## config.mk

```make
export PLATFORM = ihp-sg13g2
export DESIGN_NAME = xbar_arbiter_2to1_flat
export DESIGN_NICKNAME = d
export VERILOG_FILES = /design/src/rtl/xbar_pkg.sv /design/src/rtl/xbar_arbiter_2to1_if.sv /design/src/rtl/xbar_arbiter_2to1_rr_arb2.sv /design/src/rtl/xbar_arbiter_2to1.sv /design/src/flat_wrapper.sv
export SDC_FILE = /design/constraint.sdc
export NUM_CORES = 1
export LEC_CHECK = 0
export BUFFER_PORTS_ARGS = -buffer_cell sg13g2_buf_4
export CAP_MARGIN = 15
export CORE_UTILIZATION = 35
export CTS_CLUSTER_DIAMETER = 200
export DETAILED_ROUTE_END_ITERATION = 12
export PLACE_DENSITY = 0.68
export REMOVE_ABC_BUFFERS = 1
export SLEW_MARGIN = 20
export SYNTH_ARGS = -nofsm -noshare
export SYNTH_HDL_FRONTEND = slang
export SYNTH_SLANG_ARGS = --single-unit
```

## constraint.sdc

```tcl
create_clock -name clk -period 1.06 [get_ports clk]
set_input_delay 0.212 -clock clk [delete_from_list [all_inputs] [get_ports clk]]
set_output_delay 0.212 -clock clk [all_outputs]
set_load 0.02 [all_outputs]
```

## src/rtl/xbar_pkg.sv

```systemverilog
// Shared definitions for the crossbar: arbiter FSM states, command encoding,
// the timeout error pattern and default bus widths shared with masters/slaves.
package xbar_pkg;

  typedef enum logic [1:0] {
    IDLE = 2'd0,
    REQ  = 2'd1,
    RESP = 2'd2
  } state_t;

  localparam logic CMD_READ  = 1'b0;
  localparam logic CMD_WRITE = 1'b1;

  localparam logic [31:0] ERR_PATTERN = 32'hDEAD_BEEF;

  localparam int DATA_W_DEF = 32;
  localparam int ADDR_W_DEF = 32;

endpackage

```

## src/rtl/xbar_arbiter_2to1_if.sv

```systemverilog
// Bus bundle around the 2:1 arbiter: both master ports and the slave port.
// modport master: the surrounding world (masters issuing requests, slave answering).
// modport slave : the arbiter itself, serving the masters and driving the slave.
interface xbar_arbiter_2to1_if
  import xbar_pkg::*;
#(
  parameter int DATA_W = DATA_W_DEF,
  parameter int ADDR_W = ADDR_W_DEF
);
  logic              m0_req;
  logic              m0_cmd;
  logic [ADDR_W-1:0] m0_addr;
  logic [DATA_W-1:0] m0_wdata;
  logic              m0_ack;
  logic [DATA_W-1:0] m0_rdata;
  logic              m0_err;

  logic              m1_req;
  logic              m1_cmd;
  logic [ADDR_W-1:0] m1_addr;
  logic [DATA_W-1:0] m1_wdata;
  logic              m1_ack;
  logic [DATA_W-1:0] m1_rdata;
  logic              m1_err;

  logic              s_req;
  logic              s_cmd;
  logic [ADDR_W-1:0] s_addr;
  logic [DATA_W-1:0] s_wdata;
  logic              s_ack;
  logic [DATA_W-1:0] s_rdata;

  modport master (
    output m0_req, m0_cmd, m0_addr, m0_wdata,
    output m1_req, m1_cmd, m1_addr, m1_wdata,
    output s_ack, s_rdata,
    input  m0_ack, m0_rdata, m0_err,
    input  m1_ack, m1_rdata, m1_err,
    input  s_req, s_cmd, s_addr, s_wdata
  );

  modport slave (
    input  m0_req, m0_cmd, m0_addr, m0_wdata,
    input  m1_req, m1_cmd, m1_addr, m1_wdata,
    input  s_ack, s_rdata,
    output m0_ack, m0_rdata, m0_err,
    output m1_ack, m1_rdata, m1_err,
    output s_req, s_cmd, s_addr, s_wdata
  );

endinterface

```

## src/rtl/xbar_arbiter_2to1_rr_arb2.sv

```systemverilog
// Combinational two-way round-robin pick. The pointer register lives in the parent.
module rr_arb2 (
  input  logic [1:0] i_req,
  input  logic       i_last,
  output logic       o_valid,
  output logic       o_winner
);

  // On contention the master that did not win last time gets the grant.
  always_comb begin
    o_valid  = |i_req;
    o_winner = (&i_req) ? ~i_last : i_req[1];
  end

endmodule

```

## src/rtl/xbar_arbiter_2to1.sv

```systemverilog
// Two-master, one-slave round-robin arbiter, one transaction in flight at a time.
// Optional request timeout enabled by defining XBAR_ARB_TIMEOUT_EN.
//
// state | meaning
// IDLE  | sampling master requests, slave port idle
// REQ   | s_req held with frozen s_* fields, waiting for s_ack
// RESP  | one-cycle ack pulse to the granted master, requests not sampled
module xbar_arbiter_2to1
  import xbar_pkg::*;
#(
  parameter int DATA_W  = DATA_W_DEF,
  parameter int ADDR_W  = ADDR_W_DEF,
  parameter int TIMEOUT = 16
) (
  input  logic              clk,
  input  logic              reset,
  xbar_arbiter_2to1_if.slave bus
);

  state_t            r_state,    w_state_nxt;
  logic              r_last,     w_last_nxt;
  logic              r_owner,    w_owner_nxt;
  logic              r_s_req,    w_s_req_nxt;
  logic              r_s_cmd,    w_s_cmd_nxt;
  logic [ADDR_W-1:0] r_s_addr,   w_s_addr_nxt;
  logic [DATA_W-1:0] r_s_wdata,  w_s_wdata_nxt;
  logic              r_m0_ack,   w_m0_ack_nxt;
  logic              r_m1_ack,   w_m1_ack_nxt;
  logic [DATA_W-1:0] r_m0_rdata, w_m0_rdata_nxt;
  logic [DATA_W-1:0] r_m1_rdata, w_m1_rdata_nxt;

  logic              w_gnt_valid;
  logic              w_gnt_winner;

`ifdef XBAR_ARB_TIMEOUT_EN
  localparam logic [7:0] TO_LAST = 8'(TIMEOUT - 1);

  logic              r_m0_err,   w_m0_err_nxt;
  logic              r_m1_err,   w_m1_err_nxt;
  logic [7:0]        r_cnt,      w_cnt_nxt;
`endif

  rr_arb2 u_rr_arb2 (
    .i_req    ({bus.m1_req, bus.m0_req}),
    .i_last   (r_last),
    .o_valid  (w_gnt_valid),
    .o_winner (w_gnt_winner)
  );

  // Register the state and every output; reset drops any in-flight transaction.
  always_ff @(posedge clk) begin
    if (!reset) begin
      r_state    <= IDLE;
      r_last     <= 1'b1;
      r_owner    <= 1'b0;
      r_s_req    <= 1'b0;
      r_s_cmd    <= 1'b0;
      r_s_addr   <= '0;
      r_s_wdata  <= '0;
      r_m0_ack   <= 1'b0;
      r_m1_ack   <= 1'b0;
      r_m0_rdata <= '0;
      r_m1_rdata <= '0;
`ifdef XBAR_ARB_TIMEOUT_EN
      r_m0_err   <= 1'b0;
      r_m1_err   <= 1'b0;
      r_cnt      <= '0;
`endif
    end else begin
      r_state    <= w_state_nxt;
      r_last     <= w_last_nxt;
      r_owner    <= w_owner_nxt;
      r_s_req    <= w_s_req_nxt;
      r_s_cmd    <= w_s_cmd_nxt;
      r_s_addr   <= w_s_addr_nxt;
      r_s_wdata  <= w_s_wdata_nxt;
      r_m0_ack   <= w_m0_ack_nxt;
      r_m1_ack   <= w_m1_ack_nxt;
      r_m0_rdata <= w_m0_rdata_nxt;
      r_m1_rdata <= w_m1_rdata_nxt;
`ifdef XBAR_ARB_TIMEOUT_EN
      r_m0_err   <= w_m0_err_nxt;
      r_m1_err   <= w_m1_err_nxt;
      r_cnt      <= w_cnt_nxt;
`endif
    end
  end

  // Next-state and next-output decode; acks/errs are single-cycle pulses.
  always_comb begin
    w_state_nxt    = r_state;
    w_last_nxt     = r_last;
    w_owner_nxt    = r_owner;
    w_s_req_nxt    = r_s_req;
    w_s_cmd_nxt    = r_s_cmd;
    w_s_addr_nxt   = r_s_addr;
    w_s_wdata_nxt  = r_s_wdata;
    w_m0_ack_nxt   = 1'b0;
    w_m1_ack_nxt   = 1'b0;
    w_m0_rdata_nxt = r_m0_rdata;
    w_m1_rdata_nxt = r_m1_rdata;
`ifdef XBAR_ARB_TIMEOUT_EN
    w_m0_err_nxt   = 1'b0;
    w_m1_err_nxt   = 1'b0;
    w_cnt_nxt      = r_cnt;
`endif
    case (r_state)
      IDLE: begin
        if (w_gnt_valid) begin
          w_state_nxt   = REQ;
          w_owner_nxt   = w_gnt_winner;
          w_last_nxt    = w_gnt_winner;
          w_s_req_nxt   = 1'b1;
          w_s_cmd_nxt   = w_gnt_winner ? bus.m1_cmd   : bus.m0_cmd;
          w_s_addr_nxt  = w_gnt_winner ? bus.m1_addr  : bus.m0_addr;
          w_s_wdata_nxt = w_gnt_winner ? bus.m1_wdata : bus.m0_wdata;
`ifdef XBAR_ARB_TIMEOUT_EN
          w_cnt_nxt     = '0;
`endif
        end
      end
      REQ: begin
        if (bus.s_ack) begin
          w_state_nxt = RESP;
          w_s_req_nxt = 1'b0;
          if (r_owner) begin
            w_m1_ack_nxt   = 1'b1;
            w_m1_rdata_nxt = bus.s_rdata;
          end else begin
            w_m0_ack_nxt   = 1'b1;
            w_m0_rdata_nxt = bus.s_rdata;
          end
        end
`ifdef XBAR_ARB_TIMEOUT_EN
        else if (r_cnt == TO_LAST) begin
          w_state_nxt = RESP;
          w_s_req_nxt = 1'b0;
          if (r_owner) begin
            w_m1_ack_nxt   = 1'b1;
            w_m1_err_nxt   = 1'b1;
            w_m1_rdata_nxt = DATA_W'(ERR_PATTERN);
          end else begin
            w_m0_ack_nxt   = 1'b1;
            w_m0_err_nxt   = 1'b1;
            w_m0_rdata_nxt = DATA_W'(ERR_PATTERN);
          end
        end else begin
          w_cnt_nxt = r_cnt + 8'd1;
        end
`endif
      end
      RESP: begin
        w_state_nxt = IDLE;
      end
      default: begin
        w_state_nxt = IDLE;
      end
    endcase
  end

  assign bus.s_req    = r_s_req;
  assign bus.s_cmd    = r_s_cmd;
  assign bus.s_addr   = r_s_addr;
  assign bus.s_wdata  = r_s_wdata;
  assign bus.m0_ack   = r_m0_ack;
  assign bus.m1_ack   = r_m1_ack;
  assign bus.m0_rdata = r_m0_rdata;
  assign bus.m1_rdata = r_m1_rdata;
`ifdef XBAR_ARB_TIMEOUT_EN
  assign bus.m0_err   = r_m0_err;
  assign bus.m1_err   = r_m1_err;
`else
  assign bus.m0_err   = 1'b0;
  assign bus.m1_err   = 1'b0;
`endif

endmodule

```

## src/flat_wrapper.sv

```systemverilog
// flat-port wrapper written by rule: the top's interface ports become plain ports
module xbar_arbiter_2to1_flat import xbar_pkg::*;
#(
  parameter int DATA_W  = DATA_W_DEF,
  parameter int ADDR_W  = ADDR_W_DEF,
  parameter int TIMEOUT = 16
)
  (clk, reset, bus_m0_req, bus_m0_cmd, bus_m0_addr, bus_m0_wdata, bus_m1_req, bus_m1_cmd, bus_m1_addr, bus_m1_wdata, bus_s_ack, bus_s_rdata, bus_m0_ack, bus_m0_rdata, bus_m0_err, bus_m1_ack, bus_m1_rdata, bus_m1_err, bus_s_req, bus_s_cmd, bus_s_addr, bus_s_wdata);
  xbar_arbiter_2to1_if #(.DATA_W(DATA_W), .ADDR_W(ADDR_W)) bus_i ();
  input  logic clk;
  input  logic reset;
  input wire logic [$bits(bus_i.m0_req)-1:0] bus_m0_req;
  input wire logic [$bits(bus_i.m0_cmd)-1:0] bus_m0_cmd;
  input wire logic [$bits(bus_i.m0_addr)-1:0] bus_m0_addr;
  input wire logic [$bits(bus_i.m0_wdata)-1:0] bus_m0_wdata;
  input wire logic [$bits(bus_i.m1_req)-1:0] bus_m1_req;
  input wire logic [$bits(bus_i.m1_cmd)-1:0] bus_m1_cmd;
  input wire logic [$bits(bus_i.m1_addr)-1:0] bus_m1_addr;
  input wire logic [$bits(bus_i.m1_wdata)-1:0] bus_m1_wdata;
  input wire logic [$bits(bus_i.s_ack)-1:0] bus_s_ack;
  input wire logic [$bits(bus_i.s_rdata)-1:0] bus_s_rdata;
  output wire logic [$bits(bus_i.m0_ack)-1:0] bus_m0_ack;
  output wire logic [$bits(bus_i.m0_rdata)-1:0] bus_m0_rdata;
  output wire logic [$bits(bus_i.m0_err)-1:0] bus_m0_err;
  output wire logic [$bits(bus_i.m1_ack)-1:0] bus_m1_ack;
  output wire logic [$bits(bus_i.m1_rdata)-1:0] bus_m1_rdata;
  output wire logic [$bits(bus_i.m1_err)-1:0] bus_m1_err;
  output wire logic [$bits(bus_i.s_req)-1:0] bus_s_req;
  output wire logic [$bits(bus_i.s_cmd)-1:0] bus_s_cmd;
  output wire logic [$bits(bus_i.s_addr)-1:0] bus_s_addr;
  output wire logic [$bits(bus_i.s_wdata)-1:0] bus_s_wdata;
  assign bus_i.m0_req = bus_m0_req;
  assign bus_i.m0_cmd = bus_m0_cmd;
  assign bus_i.m0_addr = bus_m0_addr;
  assign bus_i.m0_wdata = bus_m0_wdata;
  assign bus_i.m1_req = bus_m1_req;
  assign bus_i.m1_cmd = bus_m1_cmd;
  assign bus_i.m1_addr = bus_m1_addr;
  assign bus_i.m1_wdata = bus_m1_wdata;
  assign bus_i.s_ack = bus_s_ack;
  assign bus_i.s_rdata = bus_s_rdata;
  assign bus_m0_ack = bus_i.m0_ack;
  assign bus_m0_rdata = bus_i.m0_rdata;
  assign bus_m0_err = bus_i.m0_err;
  assign bus_m1_ack = bus_i.m1_ack;
  assign bus_m1_rdata = bus_i.m1_rdata;
  assign bus_m1_err = bus_i.m1_err;
  assign bus_s_req = bus_i.s_req;
  assign bus_s_cmd = bus_i.s_cmd;
  assign bus_s_addr = bus_i.s_addr;
  assign bus_s_wdata = bus_i.s_wdata;
  xbar_arbiter_2to1 #(.DATA_W(DATA_W), .ADDR_W(ADDR_W), .TIMEOUT(TIMEOUT)) u_core (.clk(clk), .reset(reset), .bus(bus_i));
endmodule
```

==> results of run 1 <==
[kinds of logic (layout without fill, tap and decap cells)]
logic type / after synthesis / in the layout
buffers and inverters: 155 / 596
muxes: 64 / 64
and+or+nand+nor: 178 / 178
other: 2 / 138
AOI/OAI and AO/OA: 200 / 200
DFF: 136 / 136
[sequential cells by signal (all words and copies together), names as in the netlist]
name,flops
u_core.bus.m0_rdata,32
u_core.bus.m1_rdata,32
u_core.bus.s_addr,32
u_core.bus.s_wdata,32
u_core.r_state,2
u_core.bus.m0_ack,1
u_core.bus.m1_ack,1
u_core.bus.s_cmd,1
u_core.bus.s_req,1
u_core.r_last,1
u_core.r_owner,1
[routing by layer]
layer,vias to the layer above,GRT usage [%],share of wire (%)
Metal2,3205,21.0,47
Metal4,0,0.0415,1.2
Metal5,-,0,0
Metal3,84,17.5,52
Metal1,3763,-,-
[stage by stage]
stage / total power, uW / std cells / hold slack [ns] / util, %
after floorplan: 8490 / 784 / 0.278 / -
after global placement: 9970 / 1247 / 0.293 / 52.5
after detailed placement: 10000 / 1250 / 0.297 / 52.5
after CTS: 16400 / 1309 / 0.00684 / 56.7
after global routing: 16900 / 1312 / 0.00532 / 57.0
final: 16400 / 1312 / 0.0282 / 57.0
[final timing paths]
kind	endpoint	slack, ns	depth (start not counted)
max	u_core.bus.s_wdata[26]$_SDFFE_PN0P_	0.05	6
max reg2reg	u_core.bus.s_wdata[26]$_SDFFE_PN0P_	0.05	6
min	u_core.bus.s_addr[13]$_SDFFE_PN0P_	0.03	3
min reg2reg	u_core.bus.s_addr[13]$_SDFFE_PN0P_	0.30	2
[where the power goes]
part / switching, uW / internal, uW
clock: 1920 / 4490
combinational: 1150 / 1300
sequential: 144 / 7410
[repair_timing]
action | in CTS | in global routing
pin swaps | 0 | 7
setup buffers | 2 | 3
hold buffers | 0 | 0
hold endpoints to repair | 0 | 0
endpoints found under the setup margin | 24 | 46
resized for setup | 1 | 18
[placed cells by master (no fill, tap or decap)]
master    netlist  routed
nand2_2         0       1
dfrbpq_2        0       1
tielo           1       2
nand2b_1        2       2
buf_8           8      69
inv_2           2       2
inv_1          66      74
and2_1        162     161
nand3_1         3       3
buf_16          0      18
nand2_1         2       1
buf_2          37      39
buf_1          36      81
nor2_1          4       3
tiehi           1     136
a21oi_1         3       3
dfrbpq_1      136     135
buf_4           6     313
a221oi_1      130     130
and2_2          0       1
o21ai_1        67      67
nor2_2          1       2
nor2b_1         1       1
mux2_1         62      62
or2_2           1       1
mux2_2          2       2
nand3b_1        1       1
nor3_1          1       1
[worst reg2reg max path: stages (launching register included)]
cell and delay, ns:
dfrbpq_2 0.19, or2_2 0.20, buf_8 0.11, buf_8 0.08, buf_8 0.08, a221oi_1 0.11
a221oi_1 0.10
[area by class of cell]
class	instances	area [um^2]	area share, %
Inverter	68	374	1.75
Multi-Input combinational cell	442	5310	24.9
Clock buffer	49	1500	7.06
Sequential cell	136	6660	31.3
Clock inverter	8	43.5	0.204
Tie cell	138	1000	4.70
Timing Repair Buffer	471	6420	30.1
==> flow_summary.toml, run 1 <==
[outcome]
status = "finished with violations"
violations = "fanout limit"

[timing]
layout_min_cycle_time_ns = 1.01
slew_viol_final = 0
fin_ws_ns = 0.0482
rsz0062_at_grt = "true"
setup_tns_ns = 0
drv_fanout = 1
hold_violations = 0
fin_crit_sh_pct = 95.4
slew_headroom_pct = 91.8
worst_slew_pin_slew_ns = 0.206
timing.fmax_ghz = 0.988
finalSetupViolCount = 0
finalClockSkew_ns = 0.0123

[detailed_routing]
drtIter0Drc = 391
wl_per_cell_um = 29.2
wl_metal2_um = 18100
drc = 0
metal3_length_um = 19800
dr.pass1.iters = 5
wl_um = 38300
vias = 7052
vias_per_cell = 5.38
ant_nets = 0
route.metal4.wl_um = 452

[global_route]
antenna_found_initial = 0
grt_pass1_vias = 7763
grt_max_degree = 17
track_usage_pct = 9.59
grt_pass1_wl_um = 57000
grt_remaining_overflow = 0

[synth]
yosysSeqAreaShare_pct = 50.4
synth_cell_types = 24
yosys_warnings = 1
syn_area_um2 = 13200
synth_simple_gate_area_share_pct = 12.2
yosys_register_bits = 136
synth_comb_area_leader = "compound AO/OA/AOI/OAI gates"
synth_area_leader_cell = "dfrbpq_1"
syn-instance-count = 735
yosys.area_share.xor_xnor_pct = 0
synth.area.top_cells = "dfrbpq_1, a221oi_1, and2_1"
synth.top_cell.area_share_pct = 50.4
synth_area_per_cell_um2 = 18.0
synthMuxAreaShare_pct = 8.81
synth_common_cells = "and2_1, dfrbpq_1, a221oi_1"
synth_top_flop_cell = "dfrbpq_1"
synth_most_common_cell = "and2_1"
synth-compound-area-share_pct = 19.1

[die]
fp.coreArea_um2 = 37400
dieWidth_um = 229
die_h_um = 229
num_rows = 51
taps = 0
start_util_pct = 35.4
io_pins = 301
dieArea_um2 = 52600

[pwr]
power_density_nw_per_um2 = 770
p_leak_uw = 1.21
irDropWorstVdd_v = 0.0158

[finish]
nets = 1473
antenna_cells = 0
nFillCells = 1977
final_area_um2 = 21300
synthToLayoutAreaGrowth_pct = 61.2
drive_gt1_share_pct = 34.2

[setup_path]
crit_path_frequent_cell = "buf_8"
crit_slowest_cell = "or2_2"
startpoint_type = "register"
crit_start = "u_core.r_state[0]$_SDFFE_PN0P_"
crit_fanout = 7
max_stage_delay_ns = 0.20
cp_num_buf_inv = 3
endpoint_kind = "register"
timing.rr.start = "u_core.r_state[0]$_SDFFE_PN0P_"
crit_type = "register to register"
arrival_ns = 1.24
cp.required_ns = 1.29
worstPathCellList = "or2_2 > buf_8 > buf_8 > buf_8 > a221oi_1 > a221oi_1"
critPathTopFamily = "buffers and inverters"

[clock_tree]
tritoncts = "built"
clkSinkCount = 136
h-tree-depth = 5
clock_latency_ns = 0.37
clkTransAtPathRegs_ns = 0.02
cts_buffer_depth = 3
cts_root_buf = "buf_8"
cts_made_buffers = 49

[placement]
globalplace.congestion = 0.619
dp.final_hpwl_um = 31400
placed_cell_area_um2 = 19600
port_buffers = 298
dp_slack_ns = -0.353

[hold_path]
hold_start = "bus_m0_addr[13]"
hp-class = "primary input to register"

[run]
cap_violations = 0
Note: power is estimated with default switching activity, not from simulation.
==> inputs of run 2 (changes only) <==
--- a/config.mk
+++ b/config.mk
@@ -12,6 +12,7 @@
 export DETAILED_ROUTE_END_ITERATION = 12
 export PLACE_DENSITY = 0.68
 export REMOVE_ABC_BUFFERS = 1
+export SETUP_SLACK_MARGIN = 0.05
 export SLEW_MARGIN = 20
 export SYNTH_ARGS = -nofsm -noshare
 export SYNTH_HDL_FRONTEND = slang
==> constraint.sdc (replaced) <==
create_clock -name clk -period 1.1 [get_ports clk]
set_input_delay 0.22 -clock clk [delete_from_list [all_inputs] [get_ports clk]]
set_output_delay 0.22 -clock clk [all_outputs]
set_load 0.02 [all_outputs]
==> flow_summary.toml, run 2 (synthesis results as in run 1) <==
[setup_path]
max_stage_delay_ns = 0.19
endpoint_kind = "register"
crit_type = "register to register"
worstPathCellList = "or2_2 > buf_1 > buf_1 > a221oi_1 > a221oi_1"
cp.required_ns = 1.32
critPathTopFamily = "compound AO/OA/AOI/OAI gates"
startpoint_type = "register"
crit_fanout = 5
crit_slowest_cell = "dfrbpq_2"
arrival_ns = 1.26
cp_num_buf_inv = 2

[die]
dieWidth_um = 229
start_util_pct = 35.4
fp.coreArea_um2 = 37400
num_rows = 51
dieArea_um2 = 52600
taps = 0
die_h_um = 229
io_pins = 301

[timing]
slew_viol_final = 0
timing.fmax_ghz = 0.970
layout_min_cycle_time_ns = 1.03
worst_slew_pin_slew_ns = 0.180
drv_fanout = 1
hold_violations = 0
slew_headroom_pct = 92.8
fin_ws_ns = 0.0689
fin_crit_sh_pct = 93.7
setup_tns_ns = 0
finalSetupViolCount = 0
rsz0062_at_grt = "false"
finalClockSkew_ns = 0.00749

[clock_tree]
cts_setup_buffers = 0
cts_buffer_depth = 3
clkSinkCount = 136
tritoncts = "built"
clock_latency_ns = 0.37
h-tree-depth = 5
cts_made_buffers = 49
cts_root_buf = "buf_8"
clkTransAtPathRegs_ns = 0.03

[global_route]
grt_max_degree = 17
antenna_found_initial = 0
grt_pass1_vias = 7865
grt_remaining_overflow = 0
grt_pass1_wl_um = 56800
track_usage_pct = 9.53

[finish]
layout_commonest_cell = "buf_4"
nFillCells = 1979
layout_common_cells = "buf_4, and2_1, tiehi"
drive_gt1_share_pct = 34.5
synthToLayoutAreaGrowth_pct = 62.1
nets = 1473
final_area_um2 = 21400
antenna_cells = 0

[pwr]
p_seq_share_pct = 45.9
combPwrFrac_pct = 15.1
finalPower_uw = 15900
clockPowerShare_pct = 39.0
irDropWorstVdd_v = 0.0179
power_density_nw_per_um2 = 740
p_sw_uw = 3100
switching_share_pct = 19.6
p_leak_uw = 1.20
internal-power_uw = 12800

[detailed_routing]
ant_nets = 0
route.metal4.wl_um = 730
wl_metal2_um = 17800
vias = 7140
dr.pass1.iters = 4
metal3_length_um = 19800
drc = 0
drtIter0Drc = 323
wl_um = 38400
vias_per_cell = 5.44
wl_per_cell_um = 29.2

[outcome]
status = "finished with violations"
violations = "fanout limit"

[hold_path]
hp-class = "primary input to register"

[placement]
port_buffers = 298
globalplace.congestion = 0.622
dp.final_hpwl_um = 31400
placed_cell_area_um2 = 19700
dp_slack_ns = -0.101

[run]
cap_violations = 0
run 2: timing repair:
action / CTS / global route
setup endpoints to repair: 0 / 64
endpoints found under the hold margin: 0 / 8
hold buffers: 0 / 8
gates resized for setup: 0 / 21
run 2: metrics by stage:
stage	hold slack (ns)	utilization, %	std cells
after floorplan	0.278	-	784
after global placement	0.292	52.6	1246
after detailed placement	0.296	52.6	1247
after CTS	0.00573	56.7	1304
after global routing	0.000140	57.3	1312
final	0.0369	57.3	1312
run 2: power groups by stage:
stage	clock network, uW	registers (uW)	logic [uW]
2_1_floorplan	0	7470	710
3_3_place_gp	0	7330	2300
3_5_place_dp	0	7330	2320
4_1_cts	6250	7280	2340
5_1_grt	6500	7310	2570
6_report	6180	7280	2390
run 2: cell type report:
cell class	instances	area [um^2]	area share, %
sequential	136	6670	31.1
multi-input combinational	442	5310	24.8
timing repair buffer	471	6530	30.5
tie	138	1000	4.67
inverter	68	374	1.74
clock inverter	8	43.5	0.203
clock buffer	49	1500	7.02
run 2: path summary, 6_finish.rpt:
kind                                                    startpoint                                  to  slack, ns  cells past startpoint
worst max-delay path                u_core.r_state[0]$_SDFFE_PN0P_  u_core.bus.s_addr[13]$_SDFFE_PN0P_       0.07                      5
worst min-delay path                               bus_m0_addr[30]  u_core.bus.s_addr[30]$_SDFFE_PN0P_       0.04                      3
worst max register to register      u_core.r_state[0]$_SDFFE_PN0P_  u_core.bus.s_addr[13]$_SDFFE_PN0P_       0.07                      5
worst min register to register  u_core.bus.s_addr[15]$_SDFFE_PN0P_  u_core.bus.s_addr[15]$_SDFFE_PN0P_       0.30                      2
run 2: metal layers:
layer   track usage, %  vias to the layer above  part of all wire [%]
Metal2            20.8                     3250                    47
Metal5               0                        -                     0
Metal1               -                     3761                     -
Metal3            17.5                      129                    52
Metal4               0                        0                   1.9
run 2: worst reg2reg max path, delay by kind of cell (launching register included):
family / cells / stage delay (ns)
AO/OA/AOI/OAI: 2 / 0.28
buffers and inverters: 2 / 0.25
flip-flops: 1 / 0.19
AND/OR/NAND/NOR: 1 / 0.17
==> inputs of run 3 (changes only) <==
--- a/config.mk
+++ b/config.mk
@@ -8,6 +8,7 @@
 export BUFFER_PORTS_ARGS = -buffer_cell sg13g2_buf_4
 export CAP_MARGIN = 15
 export CORE_UTILIZATION = 35
+export CTS_BUF_LIST = sg13g2_buf_16
 export CTS_CLUSTER_DIAMETER = 200
 export DETAILED_ROUTE_END_ITERATION = 12
 export PLACE_DENSITY = 0.68
==> flow_summary.toml, run 3 (synthesis results as in run 1) <==
[outcome]
status = "finished with violations"
violations = "fanout limit"

[detailed_routing]
wl_per_cell_um = 29.4
drc = 0
vias = 7090
ant_nets = 0
dr.pass1.iters = 5
wl_um = 38400
drtIter0Drc = 388
vias_per_cell = 5.44

[timing]
drv_fanout = 1
slew_headroom_pct = 92.6
fin_crit_sh_pct = 92.0
slew_viol_final = 0
timing.fmax_ghz = 0.988
setup_tns_ns = 0
layout_min_cycle_time_ns = 1.01
worst_slew_pin_slew_ns = 0.186
finalSetupViolCount = 0
hold_violations = 0
rsz0062_at_grt = "true"
finalClockSkew_ns = 0.00397
whs_ns = 0.121

[setup_path]
cp.required_ns = 1.23
crit_type = "register to register"
crit_fanout = 8
worstPathCellList = "nor2_1 > nand2b_1 > buf_8 > buf_8 > buf_16 > a221oi_1"
crit_path_frequent_cell = "buf_8"
critPathTopFamily = "buffers and inverters"
max_stage_delay_ns = 0.19
cp_num_buf_inv = 3
arrival_ns = 1.15
crit_slowest_cell = "dfrbpq_1"
endpoint_kind = "register"
startpoint_type = "register"

[global_route]
antenna_found_initial = 0
grt_remaining_overflow = 0
grt_pass1_vias = 7882
grt_pass1_wl_um = 57300
track_usage_pct = 9.62
grt_max_degree = 17

[finish]
synthToLayoutAreaGrowth_pct = 66.1
layout_common_cells = "buf_4, and2_1, tiehi"
drive_gt1_share_pct = 34.4
layout_commonest_cell = "buf_4"
antenna_cells = 0
fin_util_pct = 58.8
nets = 1465
final_cells = 1304

[die]
fp.coreArea_um2 = 37400
dieArea_um2 = 52600
die_h_um = 229
start_util_pct = 35.4
taps = 0
dieWidth_um = 229
num_rows = 51
io_pins = 301

[placement]
port_buffers = 298
dp.final_hpwl_um = 31400
place_inst = 1247
globalplace.congestion = 0.622

[pwr]
p_leak_uw = 1.19
irDropWorstVdd_v = 0.0136
power_density_nw_per_um2 = 835

[clock_tree]
clock_latency_ns = 0.28
cts_made_buffers = 49
cts_setup_buffers = 0
cts_root_buf = "buf_16"
h-tree-depth = 5
cts_buffer_depth = 3
tritoncts = "built"
clkSinkCount = 136
clkTransAtPathRegs_ns = 0.02

[hold_path]
hp-class = "primary input to register"

[run]
cap_violations = 0
## run 3: cell types whose count changed in the layout (fill, tap and decap cells not counted), sizes merged
| cell | previous run | this run |
|---|---|---|
| dlygate4sd3 | 8 | 0 |
## run 3: stage by stage
step	cell area [um^2]	power, uW	worst slack [ns]
after CTS	21900	18400	0.0844
after global routing	22000	18900	0.0118
after detailed placement	19700	9660	-0.101
after global placement	19700	9630	-0.0825
final	22000	18300	0.0880
after floorplan	13300	8180	-0.680
## run 3: worst paths after layout
kind                                   endpoint  depth (start not counted)                              start  slack [ns]
max           u_core.bus.s_addr[3]$_SDFFE_PN0P_                          6     u_core.r_state[1]$_SDFFE_PN0P_        0.09
min          u_core.bus.s_addr[11]$_SDFFE_PN0P_                          3                    bus_m0_addr[11]        0.12
max reg2reg   u_core.bus.s_addr[3]$_SDFFE_PN0P_                          6     u_core.r_state[1]$_SDFFE_PN0P_        0.09
min reg2reg   u_core.bus.s_addr[9]$_SDFFE_PN0P_                          2  u_core.bus.s_addr[9]$_SDFFE_PN0P_        0.30
## run 3: worst reg2reg max path, stage by stage, from the launching register on
cell and delay, ns:
dfrbpq_1 0.19, nor2_1 0.11, nand2b_1 0.12, buf_8 0.12, buf_8 0.09, buf_16 0.08
a221oi_1 0.15
## run 3: timing repair
item | CTS | global route
hold buffers | 0 | 0
setup endpoints to repair | 0 | 56
resized for setup | 0 | 14
endpoints found under the hold margin | 0 | 0
## run 3: cell type report
| class | instances | area [um^2] |
|---|---|---|
| repair buffers | 463 | 6360 |
| inverters | 68 | 374 |
| flip-flops and latches | 136 | 6660 |
| clock buffers | 49 | 2220 |
| tie cells | 138 | 1000 |
| multi-input cells | 442 | 5300 |
| fillers | 1930 | 15400 |
| clock inverters | 8 | 43.5 |
## run 3: where the power goes
part	internal [uW]	switching, uW
registers	7150	139
clock network	6460	2240
logic	1250	1100
## run 3: metal layers
metal | up-vias | global-route usage [%] | routed length (um)
Metal4 | 0 | 0 | 716
Metal3 | 137 | 17.6 | 19700
Metal5 | - | 0 | 0
Metal1 | 3740 | - | -
Metal2 | 3213 | 21.2 | 18000
